### src/rtl/fft_pkg.sv
// Shared FFT-chain definitions: frame error codes, default sample/exponent
// widths and the per-sample framing flags carried alongside the data path.
package fft_pkg;

  localparam int unsigned IN_W_DEF  = 16;
  localparam int unsigned EXP_W_DEF = 6;

  localparam logic [1:0] ERR_OK      = 2'b00;
  localparam logic [1:0] ERR_NO_SOP  = 2'b01;
  localparam logic [1:0] ERR_NO_EOP  = 2'b10;
  localparam logic [1:0] ERR_BAD_EOP = 2'b11;

  typedef struct packed {
    logic       sop;
    logic       eop;
    logic [1:0] err;
  } frame_flags_t;

endpackage

### src/rtl/fft_bfp_shift_sat.sv
// Combinational block-floating-point rescale of one signed component:
// left shift with saturation, or arithmetic (floor) right shift.
module fft_bfp_shift_sat #(
  parameter int unsigned IN_W  = 16,
  parameter int unsigned OUT_W = 24,
  parameter int unsigned SH_W  = $clog2(OUT_W + 1)
) (
  input  logic [IN_W-1:0]  x,
  input  logic             shl,
  input  logic [SH_W-1:0]  amt,
  output logic [OUT_W-1:0] y_c,
  output logic             sat_c
);

  localparam int unsigned WW = IN_W + OUT_W;

  logic signed [WW-1:0]    x_ext;
  logic signed [WW-1:0]    shl_v;
  logic        [OUT_W-1:0] shr_v;
  logic        [IN_W:0]    top_bits;

  // Amount never exceeds OUT_W, so the WW-wide left shift cannot lose bits.
  always_comb begin
    x_ext    = {{OUT_W{x[IN_W-1]}}, x};
    shl_v    = x_ext <<< amt;
    shr_v    = OUT_W'(x_ext >>> amt);
    top_bits = shl_v[WW-1:OUT_W-1];
    sat_c    = shl & ~((&top_bits) | ~(|top_bits));
    y_c      = shl ? shl_v[OUT_W-1:0] : shr_v;
    if (sat_c) begin
      y_c = shl_v[WW-1] ? {1'b1, {(OUT_W-1){1'b0}}} : {1'b0, {(OUT_W-1){1'b1}}};
    end
  end

endmodule

### src/rtl/fft_bfp_denorm.sv
// Post-FFT stage: rescales block-floating-point samples to a common fixed-point
// format with saturation, and checks sop/eop framing against FFT_LEN.
module fft_bfp_denorm
  import fft_pkg::*;
#(
  parameter int unsigned IN_W    = IN_W_DEF,
  parameter int unsigned OUT_W   = 24,
  parameter int unsigned EXP_W   = EXP_W_DEF,
  parameter int unsigned FFT_LEN = 1024
) (
  input  logic             clk,
  input  logic             reset,
  input  logic             sink_valid,
  output logic             sink_ready,
  input  logic [1:0]       sink_error,
  input  logic             sink_sop,
  input  logic             sink_eop,
  input  logic [IN_W-1:0]  sink_real,
  input  logic [IN_W-1:0]  sink_imag,
  input  logic [EXP_W-1:0] sink_exp,
  output logic             source_valid,
  input  logic             source_ready,
  output logic [1:0]       source_error,
  output logic             source_sop,
  output logic             source_eop,
  output logic [OUT_W-1:0] source_real,
  output logic [OUT_W-1:0] source_imag,
  output logic             source_sat
);

  localparam int unsigned CNT_W = $clog2(FFT_LEN + 1);
  localparam int unsigned SH_W  = $clog2(OUT_W + 1);
  localparam int unsigned XW    = EXP_W + 1;

  localparam logic [0:0] ST_IDLE     = 1'b0;
  localparam logic [0:0] ST_IN_FRAME = 1'b1;

  logic [0:0]       state_q, state_d;
  logic [CNT_W-1:0] cnt_q, cnt_d, cnt_inc;
  logic [EXP_W-1:0] exp_q, exp_d;

  logic             en_c;
  logic             accept_c;
  logic             fwd_c;
  frame_flags_t     flags_c;

  logic [EXP_W-1:0] exp_eff_c;
  logic [XW-1:0]    exp_ext_c;
  logic [XW-1:0]    mag_c;
  logic             shl_c;
  logic [SH_W-1:0]  amt_c;

  logic             s1_valid;
  frame_flags_t     s1_flags;
  logic [IN_W-1:0]  s1_real, s1_imag;
  logic             s1_shl;
  logic [SH_W-1:0]  s1_amt;

  logic             s2_valid;
  logic [OUT_W-1:0] re_c, im_c;
  logic             re_sat_c, im_sat_c;

  // Both stages advance together whenever the output register can move.
  assign en_c         = ~s2_valid | source_ready;
  assign sink_ready   = ~reset & en_c;
  assign accept_c     = sink_valid & sink_ready;
  assign source_valid = s2_valid;

  always_ff @(posedge clk) begin
    if (reset) begin
      state_q <= ST_IDLE;
      cnt_q   <= '0;
      exp_q   <= '0;
    end else begin
      state_q <= state_d;
      cnt_q   <= cnt_d;
      exp_q   <= exp_d;
    end
  end

  // Framing decision for the accepted beat; a sop always opens a new frame.
  always_comb begin
    state_d = state_q;
    cnt_d   = cnt_q;
    exp_d   = exp_q;
    fwd_c   = 1'b0;
    flags_c = '0;
    cnt_inc = cnt_q + CNT_W'(1);
    if (accept_c) begin
      if (sink_sop) begin
        fwd_c       = 1'b1;
        exp_d       = sink_exp;
        cnt_d       = CNT_W'(1);
        flags_c.sop = 1'b1;
        flags_c.eop = sink_eop;
        flags_c.err = ERR_OK;
        state_d     = ST_IN_FRAME;
        if (FFT_LEN == 1) begin
          flags_c.eop = 1'b1;
          state_d     = ST_IDLE;
          if (!sink_eop) flags_c.err = ERR_NO_EOP;
        end else if (sink_eop) begin
          flags_c.err = ERR_BAD_EOP;
          state_d     = ST_IDLE;
        end
        if (state_q == ST_IN_FRAME) flags_c.err = ERR_NO_EOP;
      end else if (state_q == ST_IN_FRAME) begin
        fwd_c       = 1'b1;
        cnt_d       = cnt_inc;
        flags_c.eop = sink_eop;
        flags_c.err = ERR_OK;
        if (cnt_inc == CNT_W'(FFT_LEN)) begin
          flags_c.eop = 1'b1;
          state_d     = ST_IDLE;
          if (!sink_eop) flags_c.err = ERR_NO_EOP;
        end else if (sink_eop) begin
          flags_c.err = ERR_BAD_EOP;
          state_d     = ST_IDLE;
        end
      end
      if (sink_error != ERR_OK) flags_c.err = sink_error;
    end
  end

  // The sop beat scales with its own exponent; later beats use the latched one.
  always_comb begin
    exp_eff_c = sink_sop ? sink_exp : exp_q;
    exp_ext_c = {exp_eff_c[EXP_W-1], exp_eff_c};
    mag_c     = exp_ext_c[EXP_W] ? (~exp_ext_c + XW'(1)) : exp_ext_c;
    shl_c     = exp_ext_c[EXP_W] | (exp_eff_c == '0);
    amt_c     = (32'(mag_c) > OUT_W) ? SH_W'(OUT_W) : SH_W'(mag_c);
  end

  always_ff @(posedge clk) begin
    if (reset) begin
      s1_valid <= 1'b0;
      s1_flags <= '0;
      s1_real  <= '0;
      s1_imag  <= '0;
      s1_shl   <= 1'b0;
      s1_amt   <= '0;
    end else if (en_c) begin
      s1_valid <= accept_c & fwd_c;
      if (accept_c & fwd_c) begin
        s1_flags <= flags_c;
        s1_real  <= sink_real;
        s1_imag  <= sink_imag;
        s1_shl   <= shl_c;
        s1_amt   <= amt_c;
      end
    end
  end

  fft_bfp_shift_sat #(
    .IN_W  (IN_W),
    .OUT_W (OUT_W),
    .SH_W  (SH_W)
  ) u_shift_re (
    .x     (s1_real),
    .shl   (s1_shl),
    .amt   (s1_amt),
    .y_c   (re_c),
    .sat_c (re_sat_c)
  );

  fft_bfp_shift_sat #(
    .IN_W  (IN_W),
    .OUT_W (OUT_W),
    .SH_W  (SH_W)
  ) u_shift_im (
    .x     (s1_imag),
    .shl   (s1_shl),
    .amt   (s1_amt),
    .y_c   (im_c),
    .sat_c (im_sat_c)
  );

  always_ff @(posedge clk) begin
    if (reset) begin
      s2_valid     <= 1'b0;
      source_error <= ERR_OK;
      source_sop   <= 1'b0;
      source_eop   <= 1'b0;
      source_real  <= '0;
      source_imag  <= '0;
      source_sat   <= 1'b0;
    end else if (en_c) begin
      s2_valid <= s1_valid;
      if (s1_valid) begin
        source_error <= s1_flags.err;
        source_sop   <= s1_flags.sop;
        source_eop   <= s1_flags.eop;
        source_real  <= re_c;
        source_imag  <= im_c;
        source_sat   <= re_sat_c | im_sat_c;
      end
    end
  end

endmodule

### config.mk
export PLATFORM = ihp-sg13g2
export DESIGN_NAME = fft_bfp_denorm
export DESIGN_NICKNAME = d
export VERILOG_FILES = /design/src/rtl/fft_pkg.sv /design/src/rtl/fft_bfp_shift_sat.sv /design/src/rtl/fft_bfp_denorm.sv
export SDC_FILE = /design/constraint.sdc
export NUM_CORES = 1
export LEC_CHECK = 0
export ABC_AREA = 1
export BUFFER_PORTS_ARGS = -buffer_cell sg13g2_buf_4
export CAP_MARGIN = 20
export CORE_ASPECT_RATIO = 0.7
export CORE_MARGIN = 22
export CORE_UTILIZATION = 51
export DETAILED_ROUTE_END_ITERATION = 7
export PLACE_DENSITY = 0.7
export SKIP_CTS_REPAIR_TIMING = 1
export SYNTH_ARGS = -nofsm -noshare
export SYNTH_HDL_FRONTEND = slang
export SYNTH_SLANG_ARGS = --single-unit
### constraint.sdc
create_clock -name clk -period 1.5 [get_ports clk]
set_input_delay 0.375 -clock clk [delete_from_list [all_inputs] [get_ports clk]]
set_output_delay 0.375 -clock clk [all_outputs]
set_load 0.03 [all_outputs]
# After elaboration in Yosys (flattened, before gate mapping)
# Cells that the tools add are included.
dict set report totals {
  regBits 115
  wordCells 81
  output_inout_bits 55
}
dict set report classes {
  shifts 4
  n_addsub 2
  n_eq_ne 1
  n_mux 28
  bitwise_logic 17
  n_reduce_logical 10
  n_lt_le_gt_ge 1
}
# operator n
set op_table {}
lappend op_table {{$mux 24} 6}
lappend op_table {{$sshl 16x5->40} 2}
lappend op_table {{$sshr 16x5->24} 2}
lappend op_table {{$reduce_and 17->1} 2}
lappend op_table {{$reduce_or 17->1} 2}
lappend op_table {{$mux 11} 2}
lappend op_table {{$add 11x1->11 const B} 1}
lappend op_table {{$eq 11x11->1 const B} 1}
lappend op_table {{$mux 2} 5}
lappend op_table {{$mux 1} 9}
lappend op_table {{$add 7x1->7 const B} 1}
lappend op_table {{$gt 7x5->1 const B} 1}
lappend op_table {{$mux 7} 1}
lappend op_table {{$not 7->7} 1}
lappend op_table {{$logic_not 6->1} 1}
lappend op_table {{$mux 3} 2}
lappend op_table {{$mux 6} 1}
lappend op_table {{$not 1->1} 6}
lappend op_table {{$reduce_and 2->1} 3}
lappend op_table {{$and 1x1->1} 5}
lappend op_table {{$mux 5} 1}
lappend op_table {{$or 1x1->1} 5}
lappend op_table {{$mux 4} 1}
lappend op_table {{$reduce_bool 2->1} 2}

# Depth between registers and ports, before layout
# Gate-level depths: netlist (run 1).
dict set report depth {
  depth_word 7
  ltp_mapped 22
}

# By module
# A second synthesis (run 1) with hierarchy kept.
dict set report unflattened {
  hier_cells 1515
  area_unflattened_um2 18384.6
}
# module area_per_inst_um2 cells_per_inst instances
set modules_own_cells {}
lappend modules_own_cells {fft_bfp_denorm 9476.6 577 1}
lappend modules_own_cells {fft_bfp_shift_sat 4454.0 469 2}

# Least setup slack after synthesis (run 1)
# Ideal clock, no wire load.
dict set report synth_path {
  path_kind {input to register}
  startpoint {input source_ready}
  endpoint {register cnt_q[6]}
  cell_stages 10
  setup_slack_ns -0.203
  t_arrival_ns 1.574
  path_cell_list {inv_1 a21oi_1 nand2_2 nor2_1 nor2_1 buf_2 inv_1 buf_2 a21oi_1 nor3_1}
}
dict set report synth_via {
  elab_chain_cells 4
}
# element line
set synth_rtl {}
lappend synth_rtl {{start: declaration} fft_bfp_denorm.sv:22} ;# input logic source_ready,
lappend synth_rtl {{$or 1x1->1} fft_bfp_denorm.sv:64} ;# assign en_c = ~s2_valid | source_ready;
lappend synth_rtl {{$and 1x1->1} fft_bfp_denorm.sv:65} ;# assign sink_ready = ~reset & en_c;
lappend synth_rtl {{named net sink_ready} fft_bfp_denorm.sv:14} ;# output logic sink_ready,
lappend synth_rtl {{$and 1x1->1} fft_bfp_denorm.sv:66} ;# assign accept_c = sink_valid & sink_ready;
lappend synth_rtl {{$reduce_and 2->1 (no line)} -}
lappend synth_rtl {{end signal: assignment} fft_bfp_denorm.sv:76} ;# cnt_q <= cnt_d;
lappend synth_rtl {{end: declaration} fft_bfp_denorm.sv:39} ;# logic [CNT_W-1:0] cnt_q, cnt_d, cnt_inc;
# The timed path passes the listed nets, and every way through them passes these cells.
# A chain may end at the register's enable or synchronous reset.

# Final worst setup path (run 1)
dict set report layout_path {
  startpoint {register s1_amt[0]}
  endpoint {register source_real[12]}
}
dict set report layout_via {
  elab_chain_cells 7
  elab_cells_between_ends 11
  classes_between {2 x shift; 3 x mux; 4 x bitwise; 2 x reduce/logical}
}
# element line
set layout_rtl {}
lappend layout_rtl {{start: declaration} fft_bfp_denorm.sv:57} ;# logic [SH_W-1:0] s1_amt;
lappend layout_rtl {{start signal: assignment} fft_bfp_denorm.sv:149} ;# s1_amt <= amt_c;
lappend layout_rtl {{$sshl 16x5->40} fft_bfp_shift_sat.sv:25} ;# shl_v = x_ext <<< amt;
lappend layout_rtl {{$reduce_or 17->1} fft_bfp_shift_sat.sv:28} ;# sat_c = shl & ~((&top_bits) | ~(|top_bits));
lappend layout_rtl {{$not 1->1} fft_bfp_shift_sat.sv:28}
lappend layout_rtl {{$or 1x1->1} fft_bfp_shift_sat.sv:28}
lappend layout_rtl {{$not 1->1} fft_bfp_shift_sat.sv:28}
lappend layout_rtl {{$and 1x1->1} fft_bfp_shift_sat.sv:28}
lappend layout_rtl {{$mux 24 *} fft_bfp_shift_sat.sv:30} ;# if (sat_c) begin
lappend layout_rtl {{end signal: assignment} fft_bfp_denorm.sv:193} ;# source_real <= re_c;
lappend layout_rtl {{end: declaration} fft_bfp_denorm.sv:26} ;# output logic [OUT_W-1:0] source_real,
# Every way passes the cells marked *; elsewhere a longest branch is shown, timed or not.

==> metrics.md, run 1 <==
| Metric | Value |
|---|---|
| Pin count of the biggest net entering global routing | 17 |
| Unrepaired setup endpoints after global routing | yes |
| Syn Area/Cell | between 10 and 15 µm² |
| Well tap count | 0 |
| Most frequent cells in the layout | 342 x buf_1, 205 x nand3_1, 195 x nand2_1 |
| Initial Utilization | 52.1% |
| Wl on Metal2 | 24000 µm |
| Vert. Die Dim | 198 µm |
| Min Clock Period, post-route | approximately 1.9 ns |
| Total wire length | ~46000 µm |
| Leading cell type in the layout, fill and taps excluded | buf_1 |
| # diodes | 0 |
| Antenna-violating nets left | 0 |
| Ys Warns | 1 |
| Arrival time worst endpoint | ~2.1 ns |
| H-tree Lvls | 5 |
| Synthesized netlist cell count | approximately 1400 |
| CP bufs+invs | 5 |
| Drc violations | 0 |
| Vias per std cell | between 5 and 6 |
| Finish-stage setup viols | between 40 and 50 |
| Initial DRC Count | around 770 |
| Reg2Reg Setup Slack | -0.38 ns |
| Total Power | about 11 mW |
| Netlist Area Pre-Place | between 15000 and 20000 µm² |
| Crit-path leading delay family | simple AND/OR/NAND/NOR gates |
| Port Buffers | 100 |
| Critical Path End Type | flip-flop |
| R2R depth | 17 |
| Crit path max fanout | 8 |
| Grt total ovfl | 0 |
| CP Cell Sequence | buf_8, inv_16, buf_4, nand2_2, nand3_1, nand3_1, nand3_1, nand3_1, nand2_2, nand3_1, nor3_2, nand2_2, buf_2, nand2_2, buf_8, o21ai_1, a21oi_2 |
| CTS Root Buffer Type | buf_8 |
| Metal3 wire len | 19500 µm |
| Worst skew pair latency | ~0.37 ns |
| Vias in the first global route | 11000 |
| Worst Hold Class | primary input to flip-flop |
| GP Congestion | 0.533 |
| Average wire per standard cell | ~23 µm |
| Post-DP HPWL | 36900 µm |
| Gr usage total | a little under an eighth |
| Slowest stage delay, CP | 0.19 ns |
| Core box area | 33200 µm² |
| Failing checks | max-fanout violations, negative setup slack |
| Number of buffers created by CTS | 49 |
| Max-cap violations | 0 |
| DRT Pass-1 Iters | 5 |
| Outcome | complete, but fails checks |
| Final Hold Viols | 0 |
| Seq/Total Area, Yosys | 32.5% |
| Post-synthesis cell type count | 35 |
| WS Path Type | flip-flop to flip-flop |
| Final #Nets | 2038 |
| Via total after detailed routing | ~11000 |
| Max_slew headroom | between 80% and 90% |
| Non-Filler Instances | about 2000 |
| Core Util, Final | 72.9% |
| Post-place setup slack | -0.361 ns |
| Levels on crit path | 17 |
| Clock sink count | ~120 |
| Clock buffer depth | 3 |
| Peak VDD IR | about 0.010 V |
| DIE AREA | between 50000 and 60000 µm² |
| Pwr per Cell Area | between 400 and 500 nW/µm² |
| CTS tree | built |
| WHS Path Cells | 2 |
| Commonest register cell after synthesis | dfrbpq_1 |
| TNS Setup | -15.48 ns |
| Critical Path Most Common Cell | nand3_1 |
| Yosys reg bits | 115 |
| Final worst-path cycle share | 125% |
| Clk_skew | approximately 0.0057 ns |
| DP Cell Count | between 1500 and 2000 |
| Slew Limit Fails | 0 |
| Worst-path clk slew | 0.03 ns |
| FP Rows | 40 |
| CP max-delay cell | dfrbpq_2 |
| Worst-Margin Slew | between 0.2 and 0.3 ns |
| Metal4 WL | ~2700 µm |
| Top-Level Pins | 101 |
| Leak Pwr | approximately 750 nW |
| Global-route wire length before repair | just over 70000 µm |
| Final worst slack | -0.381 ns |
| Die Span X | approximately 260 µm |
| Max-fanout violation count | 1 |
| Max Freq | between 500 and 600 MHz |
| Fillers | 1623 |
| Required @ worst endpoint | about 1.7 ns |
| Layout area overhead | 40.1% |
| Initial antenna violation count | 0 |
| Crit start category | flip-flop |
| Fraction of layout cells with a size suffix above 1 | 24.1% |
-- where the power goes --
part | total (mW) | internal [mW] | switching, mW
Combinational | 2.13 | 0.880 | 1.25
Clock | 4.49 | 3.19 | 1.30
Sequential | 4.41 | 4.34 | 0.0744
Total | 11.0 | 8.41 | 2.63
-- logic make-up (layout without fill, tap and decap cells) --
| logic type | after synthesis | after routing | synth area share [%] |
|---|---|---|---|
| AND/OR/NAND/NOR | 671 | 671 | 33.4 |
| AO/OA/AOI/OAI | 389 | 389 | 22.0 |
| buffers and inverters | 195 | 705 | 11.2 |
| flip-flops | 115 | 115 | 32.5 |
| XOR/XNOR | 5 | 5 | 0.419 |
| multiplexers | 4 | 4 | 0.419 |
| other | 1 | 115 | 0.0419 |
-- flip-flops by register name, indices dropped and copies added, names as in the netlist --
register and cells:
s1_shl 1, state_q 1, s1_amt 5, source_sat 1, source_real 24, s1_valid 1
cnt_q 11, source_valid 1, s1_flags 4, source_eop 1, s1_real 16, source_error 2
exp_q 6, source_imag 24, s1_imag 16, source_sop 1
-- worst paths after layout --
| path | start | end |
|---|---|---|
| worst max-delay path | s1_amt[0] | source_real[12] |
| worst min-delay path | reset | s1_valid |
| worst min register to register | source_error[0] | source_error[0] |
| worst max register to register | s1_amt[0] | source_real[12] |
-- cell type report --
| cell class | instances | area [µm²] | area share (%) |
|---|---|---|---|
| Multi-Input combinational cell | 1069 | 10000 | 41.3 |
| Sequential cell | 115 | 5640 | 23.3 |
| Timing Repair Buffer | 545 | 5580 | 23.0 |
| Clock buffer | 50 | 1510 | 6.23 |
| Tie cell | 115 | 835 | 3.44 |
| Inverter | 97 | 597 | 2.46 |
| Clock inverter | 13 | 70.8 | 0.292 |
-- Yosys cell counts, drive strengths merged (9+ instances only) --
cell type  number  area (µm²)
buf            98        1340
and3            9         114
inv            97         590
a22oi          17         184
and2           16         147
a21oi         178        1850
nand2b         22         205
nand2         320        2590
nand3         205        1860
nor2           75         595
o21ai         191        1730
nor2b          10         102
dfrbpq        115        5630
nor3           10         120
-- metrics by stage --
step           area, µm²  hold slack, ns
2_1_floorplan      18200           0.261
3_3_place_gp       22000           0.272
3_5_place_dp       22100           0.277
4_1_cts            23700           0.137
5_1_grt            24200           0.134
6_report           24200           0.167
-- metal layers --
| metal | vias to the layer above | global-route usage, % | part of all wire, % |
|---|---|---|---|
| Metal5 | - | 0 | 0.037 |
| Metal4 | 4 | 0.518 | 5.9 |
| Metal3 | 464 | 17.6 | 42 |
| Metal2 | 5144 | 28.9 | 52 |
| Metal1 | 5865 | - | - |
Note: power is estimated with default switching activity, not from simulation.
==> run 2: changes to the inputs <==
- ABC_AREA: 1 -> not set
- PLACE_DENSITY: 0.7 -> 0.69
==> metrics.md, run 2 <==
| Metric | Value |
|---|---|
| Outcome | complete, but fails checks |
| Failing checks | max-fanout violations, negative setup slack |
| Most frequent cells in the layout | 396 x buf_1, 173 x nand2_1, 139 x o21ai_1 |
| Initial DRC Count | ~1200 |
| Fraction of layout cells with a size suffix above 1 | 18.4% |
| Synth top area share | approximately 29% |
| Combinational power share | between 10 and 15% |
| Initial Utilization | a little over half |
| Global-route wire length before repair | around 90000 µm |
| Max-cap violations | 0 |
| CTS tree | built |
| Synth top cells by count | 173 x nand2_1, 146 x a21oi_1, 139 x o21ai_1 |
| FP Rows | 42 |
| Leak Pwr | approximately 840 nW |
| CP max-delay cell | a21o_2 |
| Worst-Margin Slew | between 0.3 and 0.4 ns |
| DIE AREA | approximately 57000 µm² |
| Post-synth top area cell | dfrbpq_1 |
| Int Pwr | a little over 8 mW |
| Max_slew headroom | 84.4% |
| Clock share of power | between 40% and 50% |
| Vias in the first global route | around 12000 |
| Wl on Metal2 | between 20000 and 30000 µm |
| Grt total ovfl | 0 |
| DRT Pass-1 Iters | 4 |
| Core box area | roughly 37000 µm² |
| Top Registers | source_imag: 24 flops, source_real: 24 flops |
| TNS Setup | -31.51 ns |
| Placed standard-cell area | 24400 µm² |
| Gr usage total | a little over an eighth |
| CP bufs+invs | 4 |
| Sequential power share | 41.7% |
| Final #Nets | roughly 2000 |
| Clock buffer depth | 3 |
| Worst Hold Class | primary input to flip-flop |
| Die Span X | 276 µm |
| Non-Filler Instances | ~2000 |
| Average wire per standard cell | slightly above 30 µm |
| Arrival time worst endpoint | roughly 2.5 ns |
| Vias per std cell | approximately 6.5 |
| H-tree Lvls | 5 |
| Min Clock Period, post-route | about 2.2 ns |
| Vert. Die Dim | 207 µm |
| Well tap count | 0 |
| Metal4 WL | 4290 µm |
| Synthesized netlist cell count | between 1000 and 1500 |
| Top post-synthesis cells by area | dfrbpq_1 29%, mux4_1 10%, mux2_1 10% |
| Top-Level Pins | 101 |
| Number of buffers created by CTS | ~50 |
| Initial antenna violation count | 0 |
| Critical Path End Type | flip-flop |
| Slowest stage delay, CP | between 0.2 and 0.25 ns |
| DP Cell Count | ~1900 |
| Top-count cell post-synth | nand2_1 |
| Post-synthesis cell type count | 39 |
| Slew Limit Fails | 0 |
| GP Congestion | roughly 0.58 |
| Metal3 wire len | 28000 µm |
| Port Buffers | 100 |
| Max Freq | approximately 450 MHz |
| Worst-path clk slew | about 0.030 ns |
| Netlist Area Pre-Place | 19300 µm² |
| # diodes | 0 |
| Required @ worst endpoint | 1.75 ns |
| WS Path Type | flip-flop to flip-flop |
| Crit path max fanout | 8 |
| Finish-stage setup viols | just under 50 |
| Crit-path leading delay family | compound AO/OA/AOI/OAI gates |
| Final Hold Viols | 0 |
| Pwr per Cell Area | 389 nW/µm² |
| Yosys reg bits | ~120 |
| Clk_skew | between 0.015 and 0.02 ns |
| Post-place setup slack | -0.879 ns |
| CP Cell Sequence | buf_8, buf_2, mux2_2, buf_2, a22oi_1, a22oi_1, nand2b_1, o21ai_1, nand4_1, a21o_2, buf_4, a221oi_1, o21ai_1 |
| Seq/Total Area, Yosys | roughly 29% |
| Drc violations | 0 |
| Worst skew pair latency | 0.37 ns |
| Pin count of the biggest net entering global routing | 17 |
| Leading cell type in the layout, fill and taps excluded | buf_1 |
| CTS Root Buffer Type | buf_8 |
| Post-DP HPWL | roughly 47000 µm |
| Final worst-path cycle share | 147% |
| Syn Area/Cell | 14.6 µm² |
| Ys Warns | 1 |
| Commonest register cell after synthesis | dfrbpq_1 |
| Antenna-violating nets left | 0 |
| Peak VDD IR | approximately 0.0079 V |
| Layout area overhead | 38.6% |
| Sw frac | a little over a fifth |
| Crit start category | flip-flop |
| Hold Slack | roughly 0.17 ns |
| Final instance area | between 20000 and 30000 µm² |
| Final worst slack | -0.700 ns |
| NetSw | 2.23 mW |
| Total wire length | between 50000 and 60000 µm |
| Unrepaired setup endpoints after global routing | yes |
| Max-fanout violation count | 1 |
| Clock sink count | approximately 120 |
| Via total after detailed routing | between 10000 and 15000 |
==> run 2: cell count changes after synthesis, sizes merged, moves of 13 or more <==
cell    before  now
nor2b       10   23
inv         97   21
and2        16   30
o21ai      191  139
nand2      320  176
buf         98  160
nand4        0   13
a21o         1   20
mux4         0   53
nand3      205   29
mux2         4  112
a22oi       17   55
a221oi       2   17
nor2        75  116
==> run 2: final timing paths <==
kind                                       from  depth (start not counted)               to  slack (ns)
worst max-delay path                  s1_amt[1]                         13  source_real[14]       -0.70
worst min-delay path              sink_imag[14]                          3      s1_imag[14]        0.17
worst max register to register        s1_amt[1]                         13  source_real[14]       -0.70
worst min register to register  source_real[14]                          2  source_real[14]        0.29
==> run 2: power groups by stage <==
| stage | registers [mW] | clock network (mW) | logic, mW |
|---|---|---|---|
| 2_1_floorplan | 4.36 | 0 | 0.855 |
| 3_3_place_gp | 4.36 | 0 | 1.41 |
| 3_5_place_dp | 4.36 | 0 | 1.44 |
| 4_1_cts | 4.33 | 4.53 | 1.45 |
| 5_1_grt | 4.34 | 4.70 | 1.65 |
| 6_report | 4.34 | 4.51 | 1.55 |
==> run 2: tightest hold or removal path, delay by kind of cell <==
kind | cells | cell delay [ns]
compound gates | 1 | 0.05
buf+inv | 1 | 0.06
simple gates | 1 | 0.03
==> run 2: logic make-up (layout without fill, tap and decap cells) <==
family,count (synthesis),after routing,synth area share [%]
AOI/OAI and AO/OA,400,400,20.8
xor gates and xnor gates,7,7,0.527
buffers and inverters,181,715,9.00
DFF,115,115,29.2
muxes,165,165,21.0
other,1,115,0.0376
and+or+nand+nor,453,453,19.4
==> run 2: final cells by class <==
class | instances | area, µm²
Inverter | 21 | 149
Tie cell | 115 | 835
Multi-Input combinational cell | 1025 | 12100
Sequential cell | 115 | 5640
Fill cell | 1734 | 10200
Timing Repair Buffer | 632 | 6450
Clock inverter | 13 | 70.8
Clock buffer | 49 | 1500
==> run 2: routing by layer <==
| metal | up-vias | global-route usage (%) | share of wire, % |
|---|---|---|---|
| Metal1 | 6047 | - | - |
| Metal5 | - | 0.289 | 1.1 |
| Metal4 | 54 | 0.624 | 7.2 |
| Metal3 | 795 | 22.7 | 47 |
| Metal2 | 5913 | 29.9 | 45 |
==> run 2: stage by stage <==
stage               total power [mW]  util, %
floorplan                       5.21        -
global placement                5.78     66.1
detailed placement              5.80     66.2
CTS                             10.3     70.4
global route                    10.7     72.5
finish                          10.4     72.5
==> run 3: changes to the inputs <==
- CORE_MARGIN: 22 -> 30
==> metrics.md, run 3 (synthesis results as in run 2) <==
| Metric | Value |
|---|---|
| Outcome | complete, but fails checks |
| Failing checks | max-fanout violations, negative setup slack |
| GP Congestion | between 0.5 and 0.6 |
| Unrepaired setup endpoints after global routing | yes |
| Average wire per standard cell | 29.3 µm |
| Leak Pwr | ~840 nW |
| Drc violations | 0 |
| Critical Path Most Common Cell | o21ai_1 |
| Vias per std cell | between 6 and 7 |
| Required @ worst endpoint | 1.74 ns |
| Core box area | 36800 µm² |
| Initial Utilization | approximately 52% |
| Clock sink count | around 120 |
| Antenna-violating nets left | 0 |
| DIE AREA | ~65000 µm² |
| Finish-stage setup viols | 49 |
| Clock buffer depth | 3 |
| Post-DP HPWL | about 47000 µm |
| Number of buffers created by CTS | roughly 50 |
| Pwr per Cell Area | approximately 390 nW/µm² |
| H-tree Lvls | 5 |
| Sequential power share | 41.7% |
| Wl on Metal2 | 25900 µm |
| CP bufs+invs | 4 |
| Initial DRC Count | 851 |
| Worst-Margin Slew | around 0.35 ns |
| Peak VDD IR | between 0.01 and 0.015 V |
| Well tap count | 0 |
| Worst Hold Class | primary input to flip-flop |
| FP Rows | 42 |
| CTS tree | built |
| NetSw | ~2.2 mW |
| Max-fanout violation count | 1 |
| Crit path max fanout | 8 |
| Port Buffers | 100 |
| Layout area overhead | 38.1% |
| Gr usage total | between 10% and 20% |
| Max Freq | around 480 MHz |
| CP Cell Sequence | buf_8, buf_16, mux2_2, buf_1, mux2_1, mux4_1, and4_1, nand4_1, o21ai_1, buf_2, nand2_2, a221oi_1, o21ai_1 |
| Metal3 wire len | about 28000 µm |
| # diodes | 0 |
| DRT Pass-1 Iters | 5 |
| Via total after detailed routing | 12400 |
| Total Power | between 10 and 15 mW |
| Final Hold Viols | 0 |
| Combinational power share | roughly 15% |
| Min Clock Period, post-route | 2.07 ns |
| Top-Level Pins | between 100 and 150 |
| Arrival time worst endpoint | roughly 2.3 ns |
| Post-place setup slack | -0.798 ns |
| CTS Root Buffer Type | buf_8 |
| Vias in the first global route | approximately 12000 |
| Sw frac | a little over a fifth |
| Max-cap violations | 0 |
| Final worst-path cycle share | 138% |
| Worst skew pair latency | ~0.38 ns |
| Most frequent cells in the layout | 404 x buf_1, 170 x nand2_1, 139 x o21ai_1 |
| Leading cell type in the layout, fill and taps excluded | buf_1 |
| Vert. Die Dim | about 220 µm |
| Worst-path clk slew | roughly 0.03 ns |
| Max_slew headroom | around 86% |
| Critical Path End Type | flip-flop |
| Slew Limit Fails | 0 |
| Slowest stage delay, CP | between 0.2 and 0.25 ns |
| Metal4 WL | 3590 µm |
| Hold Slack | roughly 0.17 ns |
| Total wire length | slightly below 60000 µm |
| Top Registers | source_imag: 24 flops, source_real: 24 flops |
| Fraction of layout cells with a size suffix above 1 | 18.2% |
| Global-route wire length before repair | 86200 µm |
| CP max-delay cell | a221oi_1 |
| Int Pwr | around 8 mW |
| Final worst slack | -0.575 ns |
| Clock share of power | between 40% and 50% |
| Final #Nets | around 2000 |
| Crit-path leading delay family | multiplexers |
| WS Path Type | flip-flop to flip-flop |
| Crit start category | flip-flop |
| Grt total ovfl | 0 |
| Die Span X | roughly 290 µm |
| Initial antenna violation count | 0 |
| Pin count of the biggest net entering global routing | 17 |
| Clk_skew | ~0.023 ns |
-- run 3: worst paths after layout --
check,startpoint,slack [ns],depth (start not counted),to
max,s1_amt[1],-0.57,13,source_real[9]
min,sink_imag[11],0.17,3,s1_imag[11]
max reg2reg,s1_amt[1],-0.57,13,source_real[9]
min reg2reg,source_imag[18],0.28,2,source_imag[18]
-- run 3: area by class of cell --
| cell class | instances | area [µm²] |
|---|---|---|
| fillers | 1707 | 10200 |
| clock inverters | 13 | 70.8 |
| inverters | 21 | 125 |
| repair buffers | 632 | 6380 |
| clock buffers | 49 | 1500 |
| multi-input cells | 1025 | 12100 |
| tie cells | 115 | 835 |
| flip-flops and latches | 115 | 5640 |
-- run 3: per-layer routing --
layer,up-vias,part of all wire (%),track usage [%]
Metal1,6050,-,-
Metal3,603,48,20.1
Metal5,-,0.91,0.216
Metal4,40,6.2,0.506
Metal2,5701,45,25.3
-- run 3: through the flow --
stage / std cells / instance area [µm²] / utilization, % / TNS (ns)
after global placement: 1878 / 24500 / 66.6 / -24.40
after floorplan: 1436 / 20200 / - / -14.06
after detailed placement: 1879 / 24500 / 66.6 / -35.82
after global routing: 1970 / 26600 / 72.4 / -32.76
after CTS: 1941 / 26100 / 70.9 / -37.87
final: 1970 / 26600 / 72.4 / -26.95
-- run 3: power by group through the flow --
stage	sequential (mW)	clock (mW)	combinational [mW]
after floorplan	4.36	0	0.855
after global placement	4.37	0	1.42
after detailed placement	4.37	0	1.44
after CTS	4.34	4.55	1.45
after global routing	4.34	4.73	1.63
final	4.34	4.54	1.53
-- run 3: tightest hold or removal path: stages --
cell and delay (ns):
buf_4 0.06, nand2_1 0.03, a21oi_1 0.05
